$ cat src/rtl/sipo_pkg.sv
// Shared constants and helpers for the SIPO receiver slice.
package sipo_pkg;

  localparam int SIPO_DEFAULT_WIDTH = 8;

  // Reset contents of the storage register (sliced to WIDTH by users).
  localparam logic [31:0] SIPO_STORE_RST = 32'h0;

  // Bit-counter width; a 2-bit frame still needs a 1-bit counter.
  function automatic int sipo_cnt_width(input int width);
    return (width <= 2) ? 1 : $clog2(width);
  endfunction

endpackage

$ cat src/rtl/sipo_shift_core.sv
// Serial shift register with frame bit counter and completion strobe.
module sipo_shift_core
  import sipo_pkg::*;
#(
  parameter int WIDTH = SIPO_DEFAULT_WIDTH
) (
  input  logic             clk,
  input  logic             rst,
  input  logic             ser,
  input  logic             sh_en,
  input  logic             clr,
  output logic [WIDTH-1:0] sreg,
  output logic             done,
  output logic             qh_s
);

  localparam int CW = sipo_cnt_width(WIDTH);

  logic [CW-1:0] cnt;

  // A clear on the same edge discards the shift, so no completion either.
  assign done = sh_en && !clr && (cnt == CW'(WIDTH - 1));
  assign qh_s = sreg[WIDTH-1];

  always_ff @(posedge clk) begin
    if (rst || clr) begin
      sreg <= '0;
      cnt  <= '0;
    end else if (sh_en) begin
      sreg <= {sreg[WIDTH-2:0], ser};
      cnt  <= done ? '0 : cnt + CW'(1);
    end
  end

endmodule

$ cat src/rtl/sipo_shiftreg.sv
// SIPO receiver: shift core plus storage latch, FULL pulse, OVERRUN flag, OE gate.
// Optional build macro SIPO_AUTOLATCH_EN loads storage on every completed frame.
module sipo_shiftreg
  import sipo_pkg::*;
#(
  parameter int WIDTH = SIPO_DEFAULT_WIDTH
) (
  input  logic             CLK,
  input  logic             RST,
  input  logic             SER,
  input  logic             SH_EN,
  input  logic             CLR,
  input  logic             LATCH,
  input  logic             OE,
  output logic [WIDTH-1:0] Q,
  output logic             QH_S,
  output logic             FULL,
  output logic             OVERRUN
);

  logic [WIDTH-1:0] sreg;
  logic [WIDTH-1:0] storage;
  logic             done;
  logic             pending;

  sipo_shift_core #(.WIDTH(WIDTH)) u_core (
    .clk   (CLK),
    .rst   (RST),
    .ser   (SER),
    .sh_en (SH_EN),
    .clr   (CLR),
    .sreg  (sreg),
    .done  (done),
    .qh_s  (QH_S)
  );

  // LATCH captures sreg as it stood before this edge's shift or clear.
  always_ff @(posedge CLK) begin
    if (RST)
      storage <= SIPO_STORE_RST[WIDTH-1:0];
`ifdef SIPO_AUTOLATCH_EN
    else if (done)
      storage <= {sreg[WIDTH-2:0], SER};
`endif
    else if (LATCH)
      storage <= sreg;
  end

  // A completion on the latching edge leaves a fresh unlatched frame behind.
  always_ff @(posedge CLK) begin
    if (RST || CLR)
      pending <= 1'b0;
`ifndef SIPO_AUTOLATCH_EN
    else if (done)
      pending <= 1'b1;
`endif
    else if (LATCH)
      pending <= 1'b0;
  end

  always_ff @(posedge CLK) begin
    if (RST || CLR)
      OVERRUN <= 1'b0;
    else if (done && pending)
      OVERRUN <= 1'b1;
  end

  always_ff @(posedge CLK) begin
    if (RST)
      FULL <= 1'b0;
    else
      FULL <= done;
  end

  assign Q = OE ? storage : '0;

endmodule

$ cat config.mk
export PLATFORM = asap7
export DESIGN_NAME = sipo_shiftreg
export DESIGN_NICKNAME = d
export VERILOG_FILES = /design/src/rtl/sipo_pkg.sv /design/src/rtl/sipo_shift_core.sv /design/src/rtl/sipo_shiftreg.sv
export SDC_FILE = /design/constraint.sdc
export NUM_CORES = 1
export LEC_CHECK = 0
export BUFFER_PORTS_ARGS = -buffer_cell BUFx2_ASAP7_75t_R
export CAP_MARGIN = 20
export CORE_UTILIZATION = 58
export CORNER = TC
export CTS_BUF_LIST = BUFx16f_ASAP7_75t_R
export DETAILED_ROUTE_END_ITERATION = 8
export PLACE_DENSITY = 0.83
export SLEW_MARGIN = 0
export SYNTH_ARGS = -nofsm -noshare
export SYNTH_HDL_FRONTEND = slang
export SYNTH_SLANG_ARGS = --single-unit
$ cat constraint.sdc
# times in ps, capacitances in fF
create_clock -name CLK -period 340 [get_ports CLK]
set_clock_uncertainty 10 [all_clocks]
set_input_delay 34 -clock CLK [delete_from_list [all_inputs] [get_ports CLK]]
set_output_delay 34 -clock CLK [all_outputs]
set_load 0.5 [all_outputs]
==> results.cfg, run 1 <==
[global_route]
grt_max_degree = 18
grtUsageTotal_pct = 5.78
grt_overflow = 0
grt_pass1_vias = 787
grt_pass1_wl_um = 322

[setup_path]
path_class = flop to output port
rrSetupSlack_ps = 176
worstSetupStartpointType = flop
worstPathArrival_ps = 135
cp.required_ps = 296
path_max_fanout = 2
end_kind = output port

[power]
leakagePower_nw = 14.0
p_sw_share_pct = 19.5
p_comb_share_pct = 7.9
p_sw_uw = 36.2
internal_power_uw = 149
pwr_density_cell_nw_per_um2 = 11600
p_seq_share_pct = 44.4
clkPwrFrac_pct = 47.7
irDropWorstVdd_mv = 6.43
power_uw = 185

[synth]
synth-seq-cells = 22
synth_most_common_cell = DFFHQNx1
async_flop_share_pct = 0
syn-cell-area_um2 = 13.3
synth_top_area_cell = DFFHQNx1
synth_ff_type = DFFHQNx1
ys_warn_count = 1
yosysSeqAreaShare_pct = 48.4
netlist-cell-type-count = 19
synthCells = 101
syn_area_per_cell_um2 = 0.131
synthesis.nets = 108
synth_common_cells = DFFHQNx1, INVx1, NAND2x1, OA211x2, AND2x2
synth_top_area_share_pct = 48.4
synthTopCellsByArea = DFFHQNx1, OA211x2, NAND2x1

[layout]
nNetsFinal = 125
syn_to_final_growth_pct = 20.1
layout-drive-gt1-share_pct = 42.2
antenna-diode-count = 0

[timing]
setup_viol = 0
fin_ws_ps = 161
max_slew_margin_pct = 78.5
period_minus_slack_ps = 179
finalHoldViolCount = 0
fmax_ghz = 5.59
fin_crit_sh_pct = 52.7
rsz0062_at_grt = no
drv_slew = 0
worst_pin_slew_ps = 68.8
fin_tns_setup_ps = 0

[clock_tree]
clkSinkCount = 22
hold_buffers = 0
ctsResizeCount = 0
htree_levels = 1
insertion_delay_ps = 37
cts_tree = done
root_buffer = BUFx16f
clock_path_buffers = 2
clk_pin_slew_ps = 11
numCtsBuffers = 3
postCtsSetupBuffers = 0

[die]
die_width_um = 6.78
io_pins = 18
core_um2 = 21.8
die_y_um = 6.78
rows = 17
start_util_pct = 60.8
die_area_um2 = 46.0

[routing]
wl_m2_um = 72
drc = 0
dr_wl_m4_um = 20
highest_layer = M5
drt_iter0_markers = 10
viasPerCell = 5.55
dr_wl_m3_um = 83
wirelength_um = 188
dr_total_vias = 832
routedWlPerCell_um = 1.25
antenna_left = 0
dr.pass1.iters = 2

[place]
globalplace.congestion = 0.459
numPortBuffers = 17
hpwl_um = 139
pre_cts_ws_ps = 147

[min_path]
hold_class = input port to flop

[status]
status = complete, no violations

[flow_run]
drv_cap = 0
-- sequential cells by signal, indices dropped and copies added (netlist names) --
register     flops
storage          8
pending          1
FULL             1
u_core.cnt       3
OVERRUN          1
u_core.sreg      8
-- final cells by class --
| class | instances | area (um^2) |
|---|---|---|
| multi-input cells | 56 | 5.53 |
| fillers | 109 | 5.88 |
| well taps | 34 | 0.991 |
| repair buffers | 17 | 1.24 |
| inverters | 18 | 0.802 |
| flip-flops and latches | 22 | 6.42 |
| clock buffers | 3 | 0.962 |
-- final timing paths --
| kind | startpoint | end | cells past startpoint |
|---|---|---|---|
| max | storage[1] | Q[1] | 3 |
| min | SER | u_core.sreg[0] | 2 |
| max reg2reg | u_core.cnt[0] | u_core.cnt[2] | 3 |
| min reg2reg | OVERRUN | OVERRUN | 1 |
-- power by group through the flow --
stage | Sequential [mW] | Combinational [mW] | Clock (mW)
global placement | 0.0840 | 0.0143 | 0
finish | 0.0823 | 0.0146 | 0.0883
global route | 0.0823 | 0.0155 | 0.0909
detailed placement | 0.0840 | 0.0146 | 0
floorplan | 0.0838 | 0.0122 | 0
CTS | 0.0824 | 0.0146 | 0.0885
-- metal layers --
layer | track usage, % | vias up
M1 | - | 358
M4 | 2.79 | 13
M5 | 4.24 | 0
M2 | 11.6 | 426
M6 | 0 | 0
M7 | 0 | -
M3 | 10.2 | 35
-- cell families after synthesis --
family	Yosys count	synth area share, %
buffers and inverters	23	10.0
AND/OR/NAND/NOR	34	23.0
AO/OA/AOI/OAI	22	18.7
flip-flops	22	48.4
-- stage by stage --
stage	util (%)	hold slack, ps	instance area [um^2]	cells
detailed placement	68.6	44.7	15.0	147
finish	73.1	20.4	15.9	150
global placement	68.6	43.8	15.0	147
CTS	73.1	20.5	15.9	150
global route	73.1	19.5	15.9	150
floorplan	-	41.7	13.3	101
-- cell usage in the layout (no fill, tap or decap), drive strengths merged --
cell | netlist | layout
OR4 | 1 | 1
BUF | 5 | 20
AND2 | 8 | 8
NAND2 | 16 | 16
OR2 | 2 | 2
AOI21 | 2 | 2
OR3 | 1 | 1
AO21 | 2 | 2
AND3 | 1 | 1
INV | 18 | 18
NOR2 | 3 | 3
OA211 | 16 | 16
OA21 | 2 | 2
DFFHQN | 22 | 22
OR5 | 1 | 1
AND5 | 1 | 1
-- worst max-delay path: stages, from the launching register on --
cell,delay (ps)
DFFHQNx1,49
INVx1,11
AND2x2,21
BUFx2,17
Note: power is estimated with default switching activity, not from simulation.
==> inputs of run 2 (changes only) <==
Settings changed: ABC_AREA set to 1, CORE_UTILIZATION 58 to 49, PLACE_DENSITY 0.83 to 0.75.
Clock period 340 ps to 150 ps, I/O delays scaled along.
==> run 2 against run 1 <==
Net effect: the run now ends with negative setup slack unresolved; via count increased by 7.7%; highest routed layer unchanged; sequential share of layout area decreased by 4.8 points; clock power increased by 130%; cell count increased by 13%; setup slack got worse by 160 ps; clock-buffer cell count unchanged; die area increased by 16%; power increased by 140%; global-route usage decreased by 0.99 points.
==> results.cfg, run 2 <==
[status]
status = finished with violations
violations = negative setup slack

[clock_tree]
numCtsBuffers = 3
cts_tree = done
insertion_delay_ps = 36
htree_levels = 1
clk_pin_slew_ps = 11
root_buffer = BUFx16f
clock_path_buffers = 2
clkSinkCount = 22

[global_route]
grt_max_degree = 14
grtUsageTotal_pct = 4.79
grt_pass1_vias = 828
grt_pass1_wl_um = 328
use_m4_pct = 1.62
busiest_layer = M2
grtUsagem3_pct = 9.31
grt_overflow = 0
grt.m2_usage_pct = 10.2

[place]
hpwl_um = 150
numPortBuffers = 17
postPlaceCellArea_um2 = 16.3
pre_cts_ws_ps = -13.5
globalplace.congestion = 0.458

[die]
rows = 19
die_area_um2 = 53.3
core_um2 = 26.9
die_width_um = 7.30
io_pins = 18
die_y_um = 7.30
start_util_pct = 51.3

[timing]
fin_tns_setup_ps = -31.5
drv_slew = 0
period_minus_slack_ps = 154
fin_crit_sh_pct = 103
rsz0062_at_grt = yes
finalHoldViolCount = 0
setup_viol = 12
whs_ps = 9.97
max_slew_margin_pct = 74.1
fmax_ghz = 6.50
fin_ws_ps = -3.91
worst_pin_slew_ps = 82.9

[routing]
antenna_left = 0
viasPerCell = 5.27
drt_iter0_markers = 0
wirelength_um = 198
routedWlPerCell_um = 1.16
dr_total_vias = 896
dr.pass1.iters = 1
drc = 0

[setup_path]
rrSetupSlack_ps = -4
worstPathArrival_ps = 169
end_kind = flop
path_class = flop to flop
rr_worst_depth = 4
regToRegStartpoint = u_core.cnt[0]
worst_r2r_endpoint = u_core.cnt[2]
worstSetupStartpointType = flop
cp.required_ps = 165
path_max_fanout = 3

[synth]
synth_most_common_cell = DFFHQNx1
syn_area_per_cell_um2 = 0.135
synth_common_cells = DFFHQNx1, OA21x2, INVx1
synth_top_area_cell = DFFHQNx1
synth_ff_type = DFFHQNx1
synthesis.nets = 109
netlist-cell-type-count = 17
synthTopCellsByArea = DFFHQNx1, OA21x2, AOI21x1
synthCells = 102
synth_top_area_share_pct = 46.6
ys_warn_count = 1
synth-seq-cells = 22
syn-cell-area_um2 = 13.8
async_flop_share_pct = 0
yosysSeqAreaShare_pct = 46.6

[layout]
nFillCells = 137
final_core_util_pct = 67.3
nNetsFinal = 140
multi_input_area_um2 = 6.08
antenna-diode-count = 0
regArea_um2 = 6.42
fin_area_um2 = 18.1
layout-drive-gt1-share_pct = 43.9
layout_commonest_cell = DFFHQNx1
layout_common_cells = DFFHQNx1, BUFx3, OA21x2, INVx1, NOR2x1
syn_to_final_growth_pct = 31.2
top_regs = storage (8), u_core.sreg (8), u_core.cnt (3)

[flow_run]
drv_cap = 0

[min_path]
hold_path_depth = 3
hold_class = input port to flop
worst_hold_path.endpoint = u_core.sreg[0]
hold_start = SER

[power]
leakagePower_nw = 16.8
irDropWorstVdd_mv = 15.8
pwr_density_cell_nw_per_um2 = 24200
==> run 2: cell types whose count changed after synthesis, moves of 3 or more <==
cell     before  now
OA21x2        2   16
NOR2x1        3   11
AO21x1        2    8
NAND2x1      16    5
AOI21x1       2   10
OA211x2      16    0
BUFx6f        1    4
AND2x2        8    1
==> run 2: layout make-up <==
type / instances / share of cell area, %
inverters: 17 / 4.44
repair buffers: 31 / 14.6
multi-input cells: 58 / 33.6
clock buffers: 3 / 5.32
clock inverters: 1 / 0.403
flip-flops and latches: 22 / 35.5
well taps: 38 / 6.13
==> run 2: metrics by stage <==
| step | std cells | total power, mW |
|---|---|---|
| 2_1_floorplan | 102 | 0.223 |
| 3_3_place_gp | 161 | 0.230 |
| 3_5_place_dp | 161 | 0.231 |
| 4_1_cts | 167 | 0.437 |
| 5_1_grt | 170 | 0.445 |
| 6_report | 170 | 0.437 |
==> run 2: how the worst max path moves through the flow <==
stage,start,endpoint,slack [ps],cells past startpoint
after global placement,u_core.cnt[0],u_core.cnt[1],-10,3
after floorplan,u_core.cnt[0],u_core.cnt[1],-10,4
after global routing,u_core.cnt[0],u_core.cnt[1],-9,3
final,u_core.cnt[0],u_core.cnt[2],-4,4
after detailed placement,u_core.cnt[0],u_core.cnt[1],-14,3
after CTS,u_core.cnt[0],u_core.cnt[1],-8,4
==> run 2: critical path, cell delays in order, from the launching register on <==
cell,delay (ps)
DFFHQNx1,60
NOR2x1,21
NAND2x1,17
AND2x2,25
NOR2x1,10
==> run 2: cells by family after synthesis <==
| kind of cell | synth area share (%) |
|---|---|
| buffers and inverters | 10.7 |
| AOI/OAI and AO/OA | 26.2 |
| and+or+nand+nor | 16.5 |
| DFF | 46.6 |
==> run 2: per-layer routing <==
layer	wire (um)	vias up	share of wire [%]
M1	-	381	-
M2	80	468	40
M3	94	38	47
M4	15	9	7.6
M5	7	0	3.5
M6	0	0	0
M7	0	-	0
==> run 2: timing repair <==
action	4_1_cts	5_1_grt
cloned	0	0
endpoints found under the hold margin	1	0
endpoints found under the setup margin	12	13
hold buffers	1	0
resized for setup	8	3
setup buffers	1	3
pin swaps	2	5
==> run 2: where the power goes <==
part / switching (mW) / internal (mW) / total [mW]
combinational: 0.0213 / 0.0216 / 0.0429
sequential: 0.00450 / 0.183 / 0.187
clock: 0.0657 / 0.141 / 0.207
total: 0.0915 / 0.345 / 0.437
